Note: the PDK is modified. The flow below ran on ASAP7 with modified .lib files, in which the cells' delays, pin capacitances and power were randomly rescaled. The results are therefore not those of the original ASAP7. The other PDK files (.lef, .gds, wire RC) are unchanged.

===== config.mk =====
export PLATFORM = asap7
export DESIGN_NAME = lin_map
export DESIGN_NICKNAME = d
export VERILOG_FILES = /design/src/rtl/lin_map.sv
export SDC_FILE = /design/constraint.sdc
export NUM_CORES = 1
export LEC_CHECK = 0
export ABC_AREA = 1
export BUFFER_PORTS_ARGS = -buffer_cell BUFx2_ASAP7_75t_R
export CELL_PAD_IN_SITES_DETAIL_PLACEMENT = 2
export CELL_PAD_IN_SITES_GLOBAL_PLACEMENT = 2
export CORE_MARGIN = 1
export CORE_UTILIZATION = 34
export CORNER = WC
export CTS_CLUSTER_DIAMETER = 8
export DETAILED_ROUTE_END_ITERATION = 8
export PLACE_DENSITY_LB_ADDON = 0.1
export SYNTH_ARGS = -nofsm -noshare
export SYNTH_HDL_FRONTEND = slang
export SYNTH_SLANG_ARGS = --single-unit
export WC_NLDM_LIB_FILES = /design/modified/asap7sc7p5t_AO_RVT_SS_nldm_211120.lib /design/modified/asap7sc7p5t_INVBUF_RVT_SS_nldm_220122.lib /design/modified/asap7sc7p5t_OA_RVT_SS_nldm_211120.lib /design/modified/asap7sc7p5t_SIMPLE_RVT_SS_nldm_211120.lib /design/modified/asap7sc7p5t_SEQ_RVT_SS_nldm_220123.lib

===== constraint.sdc =====
# times in ps, capacitances in fF
create_clock -name clk -period 360 [get_ports clk]
set_clock_uncertainty 10 [all_clocks]
set_input_delay 72 -clock clk [delete_from_list [all_inputs] [get_ports clk]]
set_output_delay 72 -clock clk [all_outputs]
set_load 10 [all_outputs]

===== src/rtl/lin_map.sv =====
// Registered GF(2) basis change for one share of the masked AES S-box.
// MATRIX_SEL=1 maps polynomial to tower basis, 0 maps back, anything else passes through.
module lin_map #(
  parameter int MATRIX_SEL = 1
) (
  input  logic       clk,
  input  logic       rst,
  input  logic [7:0] DataInxDI,
  input  logic       ValidInxSI,
  output logic [7:0] DataOutxDO,
  output logic       ValidOutxSO
);

  logic [7:0] fwd_map;
  logic [7:0] inv_map;
  logic [7:0] data_d, data_q;
  logic       valid_d, valid_q;

  // Pure XOR networks only: no AND terms, so each share stays mask-independent.
  always_comb begin
    fwd_map[7] = DataInxDI[7] ^ DataInxDI[5];
    fwd_map[6] = DataInxDI[7] ^ DataInxDI[6] ^ DataInxDI[4] ^ DataInxDI[3] ^ DataInxDI[2] ^ DataInxDI[1];
    fwd_map[5] = DataInxDI[7] ^ DataInxDI[5] ^ DataInxDI[3] ^ DataInxDI[2];
    fwd_map[4] = DataInxDI[7] ^ DataInxDI[5] ^ DataInxDI[3] ^ DataInxDI[2] ^ DataInxDI[1];
    fwd_map[3] = DataInxDI[7] ^ DataInxDI[6] ^ DataInxDI[2] ^ DataInxDI[1];
    fwd_map[2] = DataInxDI[7] ^ DataInxDI[4] ^ DataInxDI[3] ^ DataInxDI[2] ^ DataInxDI[1];
    fwd_map[1] = DataInxDI[6] ^ DataInxDI[4] ^ DataInxDI[1];
    fwd_map[0] = DataInxDI[6] ^ DataInxDI[1] ^ DataInxDI[0];
  end

  always_comb begin
    inv_map[7] = DataInxDI[7] ^ DataInxDI[6] ^ DataInxDI[5] ^ DataInxDI[1];
    inv_map[6] = DataInxDI[6] ^ DataInxDI[2];
    inv_map[5] = DataInxDI[6] ^ DataInxDI[5] ^ DataInxDI[1];
    inv_map[4] = DataInxDI[6] ^ DataInxDI[5] ^ DataInxDI[4] ^ DataInxDI[2] ^ DataInxDI[1];
    inv_map[3] = DataInxDI[5] ^ DataInxDI[4] ^ DataInxDI[3] ^ DataInxDI[2] ^ DataInxDI[1];
    inv_map[2] = DataInxDI[7] ^ DataInxDI[4] ^ DataInxDI[3] ^ DataInxDI[2] ^ DataInxDI[1];
    inv_map[1] = DataInxDI[5] ^ DataInxDI[4];
    inv_map[0] = DataInxDI[6] ^ DataInxDI[5] ^ DataInxDI[4] ^ DataInxDI[2] ^ DataInxDI[0];
  end

  // Data loads every cycle; valid only qualifies it downstream.
  always_comb begin
    data_d  = DataInxDI;
    valid_d = ValidInxSI;
    if (MATRIX_SEL == 1) begin
      data_d = fwd_map;
    end else if (MATRIX_SEL == 0) begin
      data_d = inv_map;
    end
  end

  always_ff @(posedge clk) begin
    if (rst) begin
      data_q  <= 8'h00;
      valid_q <= 1'b0;
    end else begin
      data_q  <= data_d;
      valid_q <= valid_d;
    end
  end

  assign DataOutxDO  = data_q;
  assign ValidOutxSO = valid_q;

endmodule


===== asap7_excerpts/config.mk =====
# Some lines of asap7/config.mk
# A value set with ?= is a default, which the design's own settings replace.
export DONT_USE_CELLS          = *x1p*_ASAP7* *xp*_ASAP7*
export DONT_USE_CELLS          += SDF* ICG*
export IO_PLACER_H             ?= M4
export IO_PLACER_V             ?= M5
export MIN_ROUTING_LAYER       ?= M2
export MIN_CLK_ROUTING_LAYER   ?= M4
export MAX_ROUTING_LAYER       ?= M7

===== asap7_excerpts/tech.lef =====
# Some lines of asap7/lef/asap7_tech_1x_201209.lef
LAYER M1
  TYPE ROUTING ;
  DIRECTION VERTICAL ;
  PITCH 0.036 ;
  WIDTH 0.018 ;
END M1
LAYER M2
  TYPE ROUTING ;
  DIRECTION HORIZONTAL ;
  WIDTH 0.018 ;
  PITCH 0.045 0.036 ;
END M2
LAYER M3
  TYPE ROUTING ;
  DIRECTION VERTICAL ;
  PITCH 0.036 ;
  WIDTH 0.018 ;
END M3
LAYER M4
  TYPE ROUTING ;
  DIRECTION HORIZONTAL ;
  PITCH 0.048 ;
  WIDTH 0.024 ;
END M4
LAYER M5
  TYPE ROUTING ;
  DIRECTION VERTICAL ;
  PITCH 0.048 ;
  WIDTH 0.024 ;
END M5
LAYER M6
  TYPE ROUTING ;
  DIRECTION HORIZONTAL ;
  PITCH 0.064 ;
  WIDTH 0.032 ;
END M6
LAYER M7
  TYPE ROUTING ;
  DIRECTION VERTICAL ;
  PITCH 0.064 ;
  WIDTH 0.032 ;
  TYPE ROUTING ;
  DIRECTION VERTICAL ;
END M7
# Some lines of asap7/lef/asap7sc7p5t_28_R_1x_220121a.lef
SITE asap7sc7p5t
  CLASS CORE ;
  SIZE 0.054 BY 0.270 ;
END asap7sc7p5t

===== asap7_excerpts/setRC.tcl =====
# Some lines of asap7/setRC.tcl
# kohm/um and fF/um, for estimates until the routed wires are extracted.
set_layer_rc -layer M2 -resistance 4.62311E-02 -capacitance 1.84542E-01
set_layer_rc -layer M3 -resistance 3.63251E-02 -capacitance 1.53955E-01
set_layer_rc -layer M4 -resistance 2.03083E-02 -capacitance 1.89434E-01
set_layer_rc -layer M5 -resistance 1.93005E-02 -capacitance 1.71593E-01
set_layer_rc -layer M6 -resistance 1.18619E-02 -capacitance 1.76146E-01
set_layer_rc -layer M7 -resistance 1.25311E-02 -capacitance 1.47030E-01
set_wire_rc -signal -resistance 3.23151E-02 -capacitance 1.73323E-01
set_wire_rc -clock -resistance 5.13971E-02 -capacitance 1.44549E-01

===== asap7_excerpts/modified/cells.lib =====
/* Modified .lib (not the original ASAP7 values) */
/* Excerpt of the modified library that the flow read. It holds, for a selection of cell families,
   the type with the most instances after synthesis of run 1. It also covers part of the worst setup
   path after layout of run 1. Some of that path's arcs have their delay table, with only the index
   points near the path's slews and loads. The other tables are samples, cut to their first index
   points. All files have the units and conditions of the first. Other cells, attributes and tables
   are omitted. */
/* /design/modified/asap7sc7p5t_AO_RVT_SS_nldm_211120.lib (modified) */
library (asap7sc7p5t_AO_RVT_SS_nldm_211120) {
  delay_model : table_lookup;
  capacitive_load_unit (1,ff);
  leakage_power_unit : "1pW";
  time_unit : "1ps";
  voltage_unit : "1V";
  nom_voltage : 0.63;
  lu_table_template (delay_template_7x7_x1) {
    variable_1 : input_net_transition;
    variable_2 : total_output_net_capacitance;
  }
  power_lut_template (power_template_7x7_x1) {
    variable_1 : input_transition_time;
    variable_2 : total_output_net_capacitance;
  }
  cell (AOI21x1_ASAP7_75t_R) {
    area : 0.11664;
    leakage_power () {
      value : 2116.26;
    }
    pin (Y) {
      direction : output;
      function : "(!A1 * !B) + (!A2 * !B)";
      max_capacitance : 23.04;
      timing () {
        related_pin : "A1";
        timing_sense : negative_unate;
        timing_type : combinational;
        cell_rise (delay_template_7x7_x1) {
          index_1 ("5, 10, 20");
          index_2 ("0.36, 0.72, 1.44");
          values ( \
            "8.19026, 9.86184, 13.0803", \
            "8.99871, 10.6825, 13.9475", \
            "10.5287, 12.2947, 15.577" \
          );
        }
      }
      internal_power () {
        related_pin : "B";
        when : "(!A1 * !A2)";
        rise_power (power_template_7x7_x1) {
          index_1 ("5, 10");
          index_2 ("0.36, 0.72");
          values ( \
            "0.202659, 0.20514", \
            "0.199166, 0.200482" \
          );
        }
      }
    }
    pin (A1) {
      direction : input;
      capacitance : 1.11181;
      rise_capacitance : 1.10247;
      fall_capacitance : 1.11181;
    }
    pin (A2) {
      direction : input;
      capacitance : 0.95618;
      rise_capacitance : 0.95618;
      fall_capacitance : 0.953751;
    }
    pin (B) {
      direction : input;
      capacitance : 1.15166;
      rise_capacitance : 1.15166;
      fall_capacitance : 1.14938;
    }
  }
}
/* /design/modified/asap7sc7p5t_INVBUF_RVT_SS_nldm_220122.lib (modified) */
library (asap7sc7p5t_INVBUF_RVT_SS_nldm_211120) {
  lu_table_template (delay_template_7x7_x1) {
    variable_1 : input_net_transition;
    variable_2 : total_output_net_capacitance;
  }
  cell (BUFx12f_ASAP7_75t_R) {
    area : 0.26244;
    leakage_power () {
      value : 8599.7;
    }
    pin (Y) {
      direction : output;
      function : "A";
      max_capacitance : 368.64;
    }
    pin (A) {
      direction : input;
      capacitance : 2.17579;
      rise_capacitance : 2.17579;
      fall_capacitance : 2.17482;
    }
  }
  cell (BUFx2_ASAP7_75t_R) {
    area : 0.0729;
    pin (Y) {
      direction : output;
      function : "A";
      max_capacitance : 92.16;
      timing () {
        related_pin : "A";
        timing_sense : positive_unate;
        timing_type : combinational;
        cell_rise (delay_template_7x7_x1) {
          index_1 ("10, 20, 40");
          index_2 ("5.76, 11.52");
          values ( \
            "47.3648, 68.9431", \
            "51.5659, 73.0595", \
            "59.4256, 80.8227" \
          );
        }
      }
    }
    pin (A) {
      direction : input;
      capacitance : 0.5065;
      rise_capacitance : 0.5065;
      fall_capacitance : 0.506375;
    }
  }
  cell (INVx1_ASAP7_75t_R) {
    area : 0.04374;
    leakage_power () {
      value : 714.23;
    }
    pin (Y) {
      direction : output;
      function : "!A";
      max_capacitance : 46.08;
      timing () {
        related_pin : "A";
        timing_sense : negative_unate;
        timing_type : combinational;
        cell_rise (delay_template_7x7_x1) {
          index_1 ("20, 40");
          index_2 ("0.72, 1.44");
          values ( \
            "9.8865, 13.0187", \
            "13.109, 17.437" \
          );
        }
      }
    }
    pin (A) {
      direction : input;
      capacitance : 0.538252;
      rise_capacitance : 0.538252;
      fall_capacitance : 0.537644;
    }
  }
}
/* /design/modified/asap7sc7p5t_SIMPLE_RVT_SS_nldm_211120.lib (modified) */
library (asap7sc7p5t_SIMPLE_RVT_SS_nldm_211120) {
  lu_table_template (delay_template_7x7_x1) {
    variable_1 : input_net_transition;
    variable_2 : total_output_net_capacitance;
  }
  power_lut_template (power_template_7x7_x1) {
    variable_1 : input_transition_time;
    variable_2 : total_output_net_capacitance;
  }
  cell (NAND2x1_ASAP7_75t_R) {
    area : 0.08748;
    leakage_power () {
      value : 989.303;
    }
    pin (Y) {
      direction : output;
      function : "(!A) + (!B)";
      max_capacitance : 46.08;
      timing () {
        related_pin : "A";
        timing_sense : negative_unate;
        timing_type : combinational;
        cell_rise (delay_template_7x7_x1) {
          index_1 ("5, 10");
          index_2 ("0.72, 1.44, 2.88");
          values ( \
            "10.2654, 13.5204, 19.8933", \
            "11.393, 14.676, 21.0753" \
          );
        }
      }
      internal_power () {
        related_pin : "B";
        rise_power (power_template_7x7_x1) {
          index_1 ("5, 10");
          index_2 ("0.72, 1.44");
          values ( \
            "0.204381, 0.210774", \
            "0.195987, 0.203991" \
          );
        }
      }
    }
    pin (A) {
      direction : input;
      capacitance : 0.989642;
      rise_capacitance : 0.989642;
      fall_capacitance : 0.954889;
    }
    pin (B) {
      direction : input;
      capacitance : 0.989155;
      rise_capacitance : 0.989057;
      fall_capacitance : 0.989155;
    }
  }
  cell (NOR2x1_ASAP7_75t_R) {
    area : 0.08748;
    leakage_power () {
      value : 1758.29;
    }
    pin (Y) {
      direction : output;
      function : "(!A * !B)";
      max_capacitance : 46.08;
      timing () {
        related_pin : "A";
        timing_sense : negative_unate;
        timing_type : combinational;
        cell_rise (delay_template_7x7_x1) {
          index_1 ("5, 10, 20");
          index_2 ("0.72, 1.44");
          values ( \
            "11.9924, 15.9915", \
            "13.396, 17.4248", \
            "15.8259, 19.8847" \
          );
        }
      }
    }
    pin (A) {
      direction : input;
      capacitance : 0.930803;
      rise_capacitance : 0.903961;
      fall_capacitance : 0.930803;
    }
    pin (B) {
      direction : input;
      capacitance : 0.946097;
      rise_capacitance : 0.946097;
      fall_capacitance : 0.944392;
    }
  }
  cell (OR2x2_ASAP7_75t_R) {
    area : 0.08748;
    leakage_power () {
      value : 1406.14;
    }
    pin (Y) {
      direction : output;
      function : "(A) + (B)";
      max_capacitance : 92.16;
      timing () {
        related_pin : "A";
        timing_sense : positive_unate;
        timing_type : combinational;
        cell_rise (delay_template_7x7_x1) {
          index_1 ("5, 10, 20");
          index_2 ("1.44, 2.88, 5.76");
          values ( \
            "16.4329, 19.7755, 25.8254", \
            "17.6192, 20.9586, 27.0275", \
            "19.8668, 23.1977, 29.252" \
          );
        }
      }
    }
    pin (A) {
      direction : input;
      capacitance : 0.439922;
      rise_capacitance : 0.432118;
      fall_capacitance : 0.439922;
    }
    pin (B) {
      direction : input;
      capacitance : 0.452744;
      rise_capacitance : 0.452744;
      fall_capacitance : 0.451808;
    }
  }
  cell (XOR2x1_ASAP7_75t_R) {
    area : 0.17496;
    leakage_power () {
      value : 2968.36;
    }
    pin (Y) {
      direction : output;
      function : "(A * !B) + (!A * B)";
      max_capacitance : 46.08;
      timing () {
        related_pin : "A";
        timing_sense : positive_unate;
        timing_type : combinational;
        when : "!B";
        cell_rise (delay_template_7x7_x1) {
          index_1 ("5, 10");
          index_2 ("0.72, 1.44, 2.88");
          values ( \
            "27.2494, 32.7715, 43.3089", \
            "29.2239, 34.7436, 45.2752" \
          );
        }
      }
    }
    pin (A) {
      direction : input;
      capacitance : 1.75948;
      rise_capacitance : 1.75948;
      fall_capacitance : 1.73909;
    }
    pin (B) {
      direction : input;
      capacitance : 1.76909;
      rise_capacitance : 1.76909;
      fall_capacitance : 1.71109;
    }
  }
}
/* /design/modified/asap7sc7p5t_SEQ_RVT_SS_nldm_220123.lib (modified) */
library (asap7sc7p5t_SEQ_RVT_SS_nldm_220123) {
  lu_table_template (delay_template_7x7) {
    variable_1 : input_net_transition;
    variable_2 : total_output_net_capacitance;
  }
  power_lut_template (passive_power_template_7x1) {
    variable_1 : input_transition_time;
  }
  cell (DFFHQNx1_ASAP7_75t_R) {
    area : 0.2916;
    leakage_power () {
      value : 2298.22;
    }
    pin (QN) {
      direction : output;
      function : "IQN";
      max_capacitance : 46.08;
      timing () {
        related_pin : "CLK";
        timing_sense : non_unate;
        timing_type : rising_edge;
        cell_fall (delay_template_7x7) {
          index_1 ("20, 40");
          index_2 ("0.72, 1.44");
          values ( \
            "68.425, 76.0646", \
            "74.7101, 82.346" \
          );
        }
      }
    }
    pin (CLK) {
      direction : input;
      capacitance : 0.433239;
      rise_capacitance : 0.43317;
      fall_capacitance : 0.433239;
      internal_power () {
        when : "(!D * !QN)";
        fall_power (passive_power_template_7x1) {
          index_1 ("5, 10");
          values ( \
            "0.541562, 0.539039" \
          );
        }
      }
    }
    pin (D) {
      direction : input;
      capacitance : 0.508984;
      rise_capacitance : 0.508984;
      fall_capacitance : 0.503097;
    }
    ff (IQN,IQNN) {
      clocked_on : "CLK";
      next_state : "!D";
    }
  }
}

Results with the modified .lib:
# Word level (Yosys, flattened, before mapping)
# Index checks and enable logic that the tools add are counted.
[word_totals]
reg_bits = 9
out_inout_bits = 9
elab_cells = 21
[classes]
bitwise_logic = 19
[ops]
columns = ["operator", "n"]
rows = [
  ["$xor 1x1->1", 19],
]

# Logic depth before layout (Yosys ltp)
# Gate-level depths: netlist of run 1.
[depth]
word_depth = 5
mapped_depth = 8
mapped_depth_nobuf = 7

# Worst setup path after synthesis of run 1
# Ideal clock, no wire load.
[synth_path]
path_type = "input to register"
startpoint = "input DataInxDI[2]"
endpoint = "register data_q[4], in the netlist DataOutxDO[4]"
setup_time_ps = 27.6
arrival_time_ps = 179.0
path_slack_ps = 143.4
cell_stages = 7
path_buffers = 1
path_cell_list = "BUFx12f INVx8 NAND2x1 NAND2x2 NAND2x2 AO21x1 AOI21x1"
[synth_via]
elab_chain_cells = 2
[synth_rtl]
columns = ["item", "line_no", "source"]
rows = [
  ["start, declared", "8", "input logic [7:0] DataInxDI,"],
  ["$xor 1x1->1 (2 in series)", "24", "fwd_map[4] = DataInxDI[7] ^ DataInxDI[5] ^ DataInxDI[3] ^ DataInxDI[2] ^ DataInxDI[1];"],
  ["end signal, assigned", "58", "data_q <= data_d;"],
  ["end, declared", "16", "logic [7:0] data_d, data_q;"],
]
# Every way passes these cells.
# A chain may end at the register's enable or synchronous reset.

# Worst setup path after layout of run 1
[layout_path]
startpoint = "register data_q[4], in the netlist DataOutxDO[4]"
endpoint = "output DataOutxDO[4]"
[layout_lines]
columns = ["item", "line_no", "source"]
rows = [
  ["end, declared", "10", "output logic [7:0] DataOutxDO,"],
]
# No word-level cell between the ends.

# The excerpt's cells in the synthesized netlist of run 1
[synth_cell_usage]
columns = ["cell", "n", "total_area_um2"]
rows = [
  ["NAND2x1", 17, 1.487],
  ["INVx1", 17, 0.744],
  ["AOI21x1", 11, 1.283],
  ["DFFHQNx1", 9, 2.624],
  ["XOR2x1", 2, 0.350],
  ["NOR2x1", 2, 0.175],
  ["OR2x2", 2, 0.175],
  ["BUFx12f", 1, 0.262],
  ["BUFx2", 1, 0.073],
  ["other types (6)", 20, 2.391],
  ["all cells", 82, 9.564],
]

# Slew, load and delay along the final worst setup path of run 1
# Loads are pin plus wire capacitance. Wire resistance can move a delay away from a plain table lookup.
[layout_path_start]
path_type = "register to output"
launch_clk_at_ps = 64.7
[layout_path_arcs]
columns = ["cell", "arc", "edge_in_out", "input_wire_delay_ps", "in_slew_ps", "fanout", "output_load_fF", "arc_delay_ps"]
rows = [
  ["DFFHQNx1", "CLK to QN", "rise to fall", 0.0, 29.1, 1, 0.72, 71.3],
  ["INVx1", "A to Y", "fall to rise", 0.1, 27.6, 1, 0.71, 11.1],
  ["BUFx2", "A to Y", "rise to rise", 0.1, 12.3, 1, 10.16, 64.3],
]
[layout_capture]
arrival_time_ps = 212.3
required_time_ps = 278.0
path_slack_ps = 65.7

Results with the modified .lib:
==> impl_metrics.toml, run 1 <==
[synth]
post-synth-top-area-fraction = 0.274
synth.distinct_cells = 15
syn_avg_cell_area_um2 = 0.117
ys_seq_elements = 9
synthesis.instances = 82
synth_area_leader_cell = "DFFHQNx1"
dominantRegCellSynth = "DFFHQNx1"
synth-seq-area-share = 0.274
ys.warnings.count = 1
syn-cell-area_um2 = 9.56
synth_async_sr_flop_share = 0
post_synth_most_frequent_cells = "17 x INVx1, 17 x NAND2x1, 11 x AOI21x1"
syn_nets = 93
synthTopCellsByArea = "DFFHQNx1 27%, NAND2x1 16%, AOI21x1 13%"

[timing]
report.final.slew_viol_count = 0
final_critical_path_setup_slack_ps = 65.7
finalSetupViolCount = 0
period_share = 0.818
number_of_failing_hold_endpoints_at_the_final_stage = 0
timing.setup.tns_ps = 0
tightest_slew_ps = 94.0
worst_slew_margin_rel = 0.706
grt_setup_unrepaired = "no"
layout_min_cycle_time_ps = 294
fmax_mhz = 3400

[route]
routed_via_density = 4.30
detailroute.wirelength.m4_um = 16
remaining_drc_errors = 0
drt_first_pass_iters = 2
wl_m3_um = 72
num_vias = 607
finalWirelength_um = 146
antenna_left = 0
post_route_m2_wirelength_um = 47
drt_first_iter_violations = 6
route.top_layer_used = "M5"
routed_wire_length_per_instance_um = 1.04

[floorplanning]
floorplan.die_area_um2 = 53.3
die_y_um = 7.30
initial_utilization = 0.356
std_cell_rows = 19
io_pins = 20
width_of_the_chip_um = 7.30
core_um2 = 26.9

[clock_tree]
sink_count = 9
htreeDepth = 1
ctsHoldBuffers = 0
cts-root-buf = "BUFx2"
clockBufferDepth = 2
cts-buffers-inserted = 3
cts.reportedPaths.clkPinSlew_ps = 29
cts_setup_buffers = 0
tritoncts = "built"
postCtsResizedCells = 0

[place]
globalplace.congestion = 0.461
portbufs = 19
place.detailed.hpwl_um = 141
dp_slack_ps = 92.5

[power_and_ir_drop]
cellLeakagePower_uw = 0.101
ir_drop_v = 0.00226
power_density_mw_per_mm2 = 6140

[status]
run_status = "complete, no violations"

[cells_and_area]
fillCellCount = 200
drive_above_1_share = 0.359
multiInputGateArea_um2 = 5.42
syn_to_final_growth_pct = 25.6
antennaDiodeCount = 0
register_area_um2 = 2.62
fin_nets = 115

[worst_hold_path]
hold_path.class = "input pin to flip-flop"
whs_path_depth = 3

[critical_path]
worst_setup_path_startpoint = "DataOutxDO[4]"
crit_path_required_time_ps = 278
worstSetupEndpoint = "DataOutxDO[4]"
cp_max_fo = 1
worstSetupPathType = "flip-flop to output pin"
end_kind = "output pin"
setup.worst_path.start_class = "flip-flop"
worst-endpoint-arrival_ps = 212

[global_routing]
grt_pass1_wl_um = 266
grt_pass1_vias = 710
global_route.overflow_total = 0
maximum_number_of_pins_on_one_net_before_global_route_repair = 10
track_usage = 0.0412

[flow_run]
drv_cap = 0
through the flow:
stage / power [uW] / util / hold slack [ps] / std cells / cell area, um2
after floorplan: 55.9 / - / 61.1 / 82 / 9.56
after global placement: 60.5 / 0.436 / 90.8 / 137 / 11.7
after detailed placement: 60.8 / 0.436 / 91.5 / 137 / 11.7
after CTS: 74.7 / 0.447 / 16.5 / 141 / 12.0
after global routing: 76.8 / 0.447 / 14.8 / 141 / 12.0
final: 73.8 / 0.447 / 17.9 / 141 / 12.0
worst min path at each step:
stage            startpoint             to
2_1_floorplan    ValidInxSI    ValidOutxSO
3_3_place_gp     ValidInxSI    ValidOutxSO
3_5_place_dp     ValidInxSI    ValidOutxSO
4_1_cts          ValidInxSI    ValidOutxSO
5_1_grt        DataInxDI[0]  DataOutxDO[0]
6_report         ValidInxSI    ValidOutxSO
where the power goes:
| part | switching, uW | internal [uW] |
|---|---|---|
| clock | 7.46 | 6.86 |
| combinational | 19.2 | 8.94 |
| sequential | 0.476 | 30.8 |
sequential cells by signal, indices dropped and copies added, names as in the netlist:
register / flops
DataOutxDO: 8
ValidOutxSO: 1
cell families (layout without fill, tap and decap cells):
family / after synthesis / in the layout / share of synthesized area
flip-flops: 9 / 9 / 0.274
XOR/XNOR: 3 / 3 / 0.0534
AND/OR/NAND/NOR: 31 / 31 / 0.352
buffers and inverters: 25 / 46 / 0.159
AO/OA/AOI/OAI: 14 / 14 / 0.162
area by class of cell:
class	count	share of cell area
Clock buffer	4	0.0243
Inverter	23	0.0983
Multi-Input combinational cell	48	0.451
Sequential cell	9	0.218
Tap cell	38	0.0922
Timing Repair Buffer	19	0.115
worst max-delay path: stages, from the launching register on:
cell and delay (ps):
DFFHQNx1 71, INVx1 11, BUFx2 64
placed cells by master (no fill, tap or decap):
cell type,instances
XOR2x2,1
AOI21x1,11
INVx1,17
AO21x1,3
NOR2x1,2
NAND3x1,5
INVx2,5
DFFHQNx1,9
NAND2x1,17
XOR2x1,2
BUFx2,23
OR2x2,2
NAND2x2,5
INVx8,1
metal layers:
| layer | track usage | vias up |
|---|---|---|
| M2 | 0.0686 | 294 |
| M4 | 0.0187 | 11 |
| M1 | - | 279 |
| M7 | 0 | - |
| M5 | 0.0274 | 0 |
| M6 | 0 | 0 |
| M3 | 0.0875 | 23 |
(Power assumes the default switching activity.)
==> inputs of run 2 (changes only) <==
--- a/config.mk
+++ b/config.mk
@@ -10,7 +10,7 @@
 export CELL_PAD_IN_SITES_DETAIL_PLACEMENT = 2
 export CELL_PAD_IN_SITES_GLOBAL_PLACEMENT = 2
 export CORE_MARGIN = 1
-export CORE_UTILIZATION = 34
+export CORE_UTILIZATION = 31
 export CORNER = WC
 export CTS_CLUSTER_DIAMETER = 8
 export DETAILED_ROUTE_END_ITERATION = 8
==> constraint.sdc (replaced) <==
# times in ps, capacitances in fF
create_clock -name clk -period 280 [get_ports clk]
set_clock_uncertainty 10 [all_clocks]
set_input_delay 56 -clock clk [delete_from_list [all_inputs] [get_ports clk]]
set_output_delay 56 -clock clk [all_outputs]
set_load 10 [all_outputs]
Results with the modified .lib:
==> impl_metrics.toml, run 2 (synthesis gave the netlist of run 1 again) <==
[power_and_ir_drop]
report.power.total_uw = 95.7
sequentialPowerShare = 0.420
cellLeakagePower_uw = 0.107
power.clock.fraction = 0.191
switchingPower_uw = 34.9
power.share.switching = 0.364
power_density_mw_per_mm2 = 7800
internal-power_uw = 60.8
power_frac_comb = 0.389
ir_drop_v = 0.00324

[timing]
fmax_mhz = 3820
timing.setup.tns_ps = 0
layout_min_cycle_time_ps = 262
finalSetupViolCount = 0
tightest_slew_ps = 89.7
number_of_failing_hold_endpoints_at_the_final_stage = 0
period_share = 0.936
grt_setup_unrepaired = "no"
report.final.slew_viol_count = 0
worst_slew_margin_rel = 0.720

[clock_tree]
cts.reportedPaths.clkPinSlew_ps = 30
clockBufferDepth = 2
cts_setup_buffers = 0
cts-root-buf = "BUFx2"
cts-buffers-inserted = 3
sink_count = 9
htreeDepth = 1
tritoncts = "built"

[critical_path]
crit_path_required_time_ps = 214
setup.worst_path.start_class = "flip-flop"
cp_max_fo = 1
worstSetupPathType = "flip-flop to output pin"
worst-endpoint-arrival_ps = 196
end_kind = "output pin"

[cells_and_area]
drive_above_1_share = 0.365
fillCellCount = 207
fin_nets = 116
antennaDiodeCount = 0
syn_to_final_growth_pct = 28.4
number_of_flip_flops_in_the_largest_register = 8
most-common-layout-cells = "17 x INVx1, 17 x NAND2x1, 15 x BUFx2, 11 x AOI21x1"

[floorplanning]
core_um2 = 29.7
std_cell_rows = 20
io_pins = 20
initial_utilization = 0.322
floorplan.die_area_um2 = 57.1
width_of_the_chip_um = 7.55
die_y_um = 7.55

[route]
remaining_drc_errors = 0
routed_via_density = 4.22
antenna_left = 0
drt_first_pass_iters = 2
drt_first_iter_violations = 9
finalWirelength_um = 148
num_vias = 608
routed_wire_length_per_instance_um = 1.03

[worst_hold_path]
hold_path.class = "input pin to flip-flop"

[place]
portbufs = 19
place.detailed.hpwl_um = 142
globalplace.congestion = 0.457

[global_routing]
use_m3 = 0.0722
groute.layer.m4.usage = 0.00935
grt_pass1_vias = 702
track_usage = 0.0365
m2_capacity_usage_during_global_routing = 0.0709
maximum_number_of_pins_on_one_net_before_global_route_repair = 10
grt_peak_use_layer = "M3"
global_route.overflow_total = 0
grt_pass1_wl_um = 268

[status]
run_status = "complete, no violations"

[flow_run]
drv_cap = 0
## run 2: changes by cell type in the layout (fill, tap and decap cells not counted)
cell | before | now
BUFx2 | 23 | 15
BUFx3 | 0 | 9
## run 2: area by class of cell
cell class	count	area, um2	area share
timing repair buffer	20	1.59	0.129
inverter	23	1.18	0.0962
tap	40	1.17	0.0950
clock buffer	4	0.292	0.0238
multi-input combinational	48	5.42	0.442
sequential	9	2.62	0.214
## run 2: critical path, cell delays in order, from the launching register on
cell	delay (ps)
DFFHQNx1	70
INVx1	10
BUFx3	50
## run 2: final timing paths
path,slack [ps],end,depth (start not counted),startpoint
hold / removal,4,DataOutxDO[0],3,DataInxDI[0]
setup / recovery,18,DataOutxDO[0],2,DataOutxDO[0]
## run 2: stage by stage
step	hold WS (ps)	std cells	worst slack, ps	utilization	instance area (um2)
floorplan	45.1	82	79.4	-	9.56
global placement	75.3	139	31.6	0.396	11.8
detailed placement	76.0	139	30.9	0.396	11.8
CTS	3.17	143	2.21	0.406	12.1
global route	1.89	144	8.93	0.413	12.3
finish	4.26	144	17.9	0.413	12.3
## run 2: per-layer routing
layer / routed length, um / up-vias
M2: 54 / 293
M3: 73 / 24
M4: 8 / 12
M7: 0 / -
M5: 12 / 0
M6: 0 / 0
M1: - / 279
## run 2: power groups by stage
stage	Sequential (uW)	Clock (uW)	Combinational [uW]
after floorplan	41.3	0	30.6
after global routing	40.2	20.0	39.1
after detailed placement	41.4	0	36.7
after global placement	41.4	0	36.4
after CTS	40.2	18.8	36.8
final	40.2	18.3	37.3
## run 2: repair_timing
| action | in CTS | in global routing |
|---|---|---|
| hold buffers | 0 | 1 |
| resized for setup | 0 | 9 |
| hold endpoints to repair | 0 | 1 |
| endpoints found under the setup margin | 0 | 9 |
==> inputs of run 3 (changes only) <==
==> constraint.sdc (replaced) <==
# times in ps, capacitances in fF
create_clock -name clk -period 280 [get_ports clk]
set_clock_uncertainty 10 [all_clocks]
set_input_delay 56 -clock clk [delete_from_list [all_inputs] [get_ports clk]]
set_output_delay 56 -clock clk [all_outputs]
set_load 1 [all_outputs]
Results with the modified .lib:
==> impl_metrics.toml, run 3 (synthesis gave the netlist of run 1 again) <==
[status]
run_status = "complete, no violations"

[power_and_ir_drop]
power_density_mw_per_mm2 = 7040
power_frac_comb = 0.317
ir_drop_v = 0.00288
power.clock.fraction = 0.214
sequentialPowerShare = 0.470
internal-power_uw = 59.9
switchingPower_uw = 25.6
power.share.switching = 0.299
cellLeakagePower_uw = 0.102
report.power.total_uw = 85.5

[global_routing]
grt_pass1_wl_um = 268
grt_pass1_vias = 702
maximum_number_of_pins_on_one_net_before_global_route_repair = 10
track_usage = 0.0365
use_m3 = 0.0722
m2_capacity_usage_during_global_routing = 0.0709
grt_peak_use_layer = "M3"
groute.layer.m4.usage = 0.00935
global_route.overflow_total = 0

[place]
portbufs = 19
instance_area_at_placement_um2 = 11.8
place.detailed.hpwl_um = 142
globalplace.congestion = 0.457

[timing]
number_of_failing_hold_endpoints_at_the_final_stage = 0
finalHoldWorstSlack_ps = 4.26
tightest_slew_ps = 89.7
report.final.slew_viol_count = 0
worst_slew_margin_rel = 0.720
timing.setup.tns_ps = 0
fmax_mhz = 4150
period_share = 0.861
layout_min_cycle_time_ps = 241
finalSetupViolCount = 0
grt_setup_unrepaired = "no"

[floorplanning]
core_um2 = 29.7
width_of_the_chip_um = 7.55
std_cell_rows = 20
io_pins = 20
die_y_um = 7.55
floorplan.die_area_um2 = 57.1
initial_utilization = 0.322

[cells_and_area]
most-common-layout-cells = "24 x BUFx2, 17 x INVx1, 17 x NAND2x1, 11 x AOI21x1, 9 x DFFHQNx1"
multiInputGateArea_um2 = 5.42
antennaDiodeCount = 0
drive_above_1_share = 0.365
register_area_um2 = 2.62
layout_commonest_cell = "BUFx2"
syn_to_final_growth_pct = 27.0
fin_util = 0.408
fillCellCount = 209
fin_nets = 116
final_cell_area_um2 = 12.1
number_of_flip_flops_in_the_largest_register = 8

[route]
antenna_left = 0
num_vias = 606
remaining_drc_errors = 0
finalWirelength_um = 148
routed_via_density = 4.21
drt_first_pass_iters = 2
routed_wire_length_per_instance_um = 1.03
drt_first_iter_violations = 8

[critical_path]
worst-path-stages = 2
cell_family_with_most_cp_delay = "flip-flops"
critical_path_buf_inv_count = 2
crit_path_required_time_ps = 214
worstSetupEndpoint = "DataOutxDO[0]"
cell_by_cell_listing_of_the_critical_path = "INVx1, BUFx2"
worst_setup_path_startpoint = "DataOutxDO[0]"
setup.worst_path.start_class = "flip-flop"
end_kind = "output pin"
worst-endpoint-arrival_ps = 175
cp_max_fo = 1
cp_slowest_stage_delay_ps = 70
cp_slowest_cell = "DFFHQNx1"
worstSetupPathType = "flip-flop to output pin"

[flow_run]
drv_cap = 0

[clock_tree]
clockBufferDepth = 2
cts.reportedPaths.clkPinSlew_ps = 30
cts-root-buf = "BUFx2"
cts_setup_buffers = 0
tritoncts = "built"
cts-buffers-inserted = 3
htreeDepth = 1
sink_count = 9

[worst_hold_path]
hold_path.class = "input pin to flip-flop"
==> run 3: cell count changes in the layout (fill, tap and decap cells not counted) <==
cell,previous run,this run
BUFx3,9,0
BUFx2,15,24
==> run 3: final cells by class <==
class                      instances  area share
multi-input combinational         48       0.447
sequential                         9       0.216
tap                               40      0.0960
inverter                          23      0.0972
timing repair buffer              20       0.120
clock buffer                       4      0.0240
==> run 3: worst min path at each step <==
stage	start	endpoint	slack [ps]	cells past startpoint
final	DataInxDI[0]	DataOutxDO[0]	4	3
after global routing	DataInxDI[0]	DataOutxDO[0]	2	3
after CTS	DataInxDI[0]	DataOutxDO[0]	3	3
after detailed placement	ValidInxSI	ValidOutxSO	76	3
after global placement	ValidInxSI	ValidOutxSO	75	3
after floorplan	ValidInxSI	ValidOutxSO	45	2
==> run 3: per-stage QoR <==
stage	setup slack, ps	instances
floorplan	79.4	82
global route	29.2	144
CTS	36.2	143
global placement	31.6	139
detailed placement	30.9	139
finish	38.9	144
==> run 3: repair_timing <==
item / 4_1_cts / 5_1_grt
hold buffers: 0 / 1
endpoints found under the setup margin: 0 / 0
resized for setup: 0 / 0
endpoints found under the hold margin: 0 / 1
==> run 3: per-layer routing <==
layer  vias to the layer above  routed length (um)
M7                           -                   0
M6                           0                   0
M5                           0                  12
M4                          12                   6
M3                          22                  73
M2                         293                  56
M1                         279                   -
==> run 3: power by group through the flow <==
stage,clock network [uW],logic (uW),registers [uW]
2_1_floorplan,0,21.3,41.3
3_3_place_gp,0,27.1,41.4
3_5_place_dp,0,27.4,41.4
4_1_cts,18.8,27.5,40.2
5_1_grt,20.0,28.9,40.2
6_report,18.3,27.1,40.2
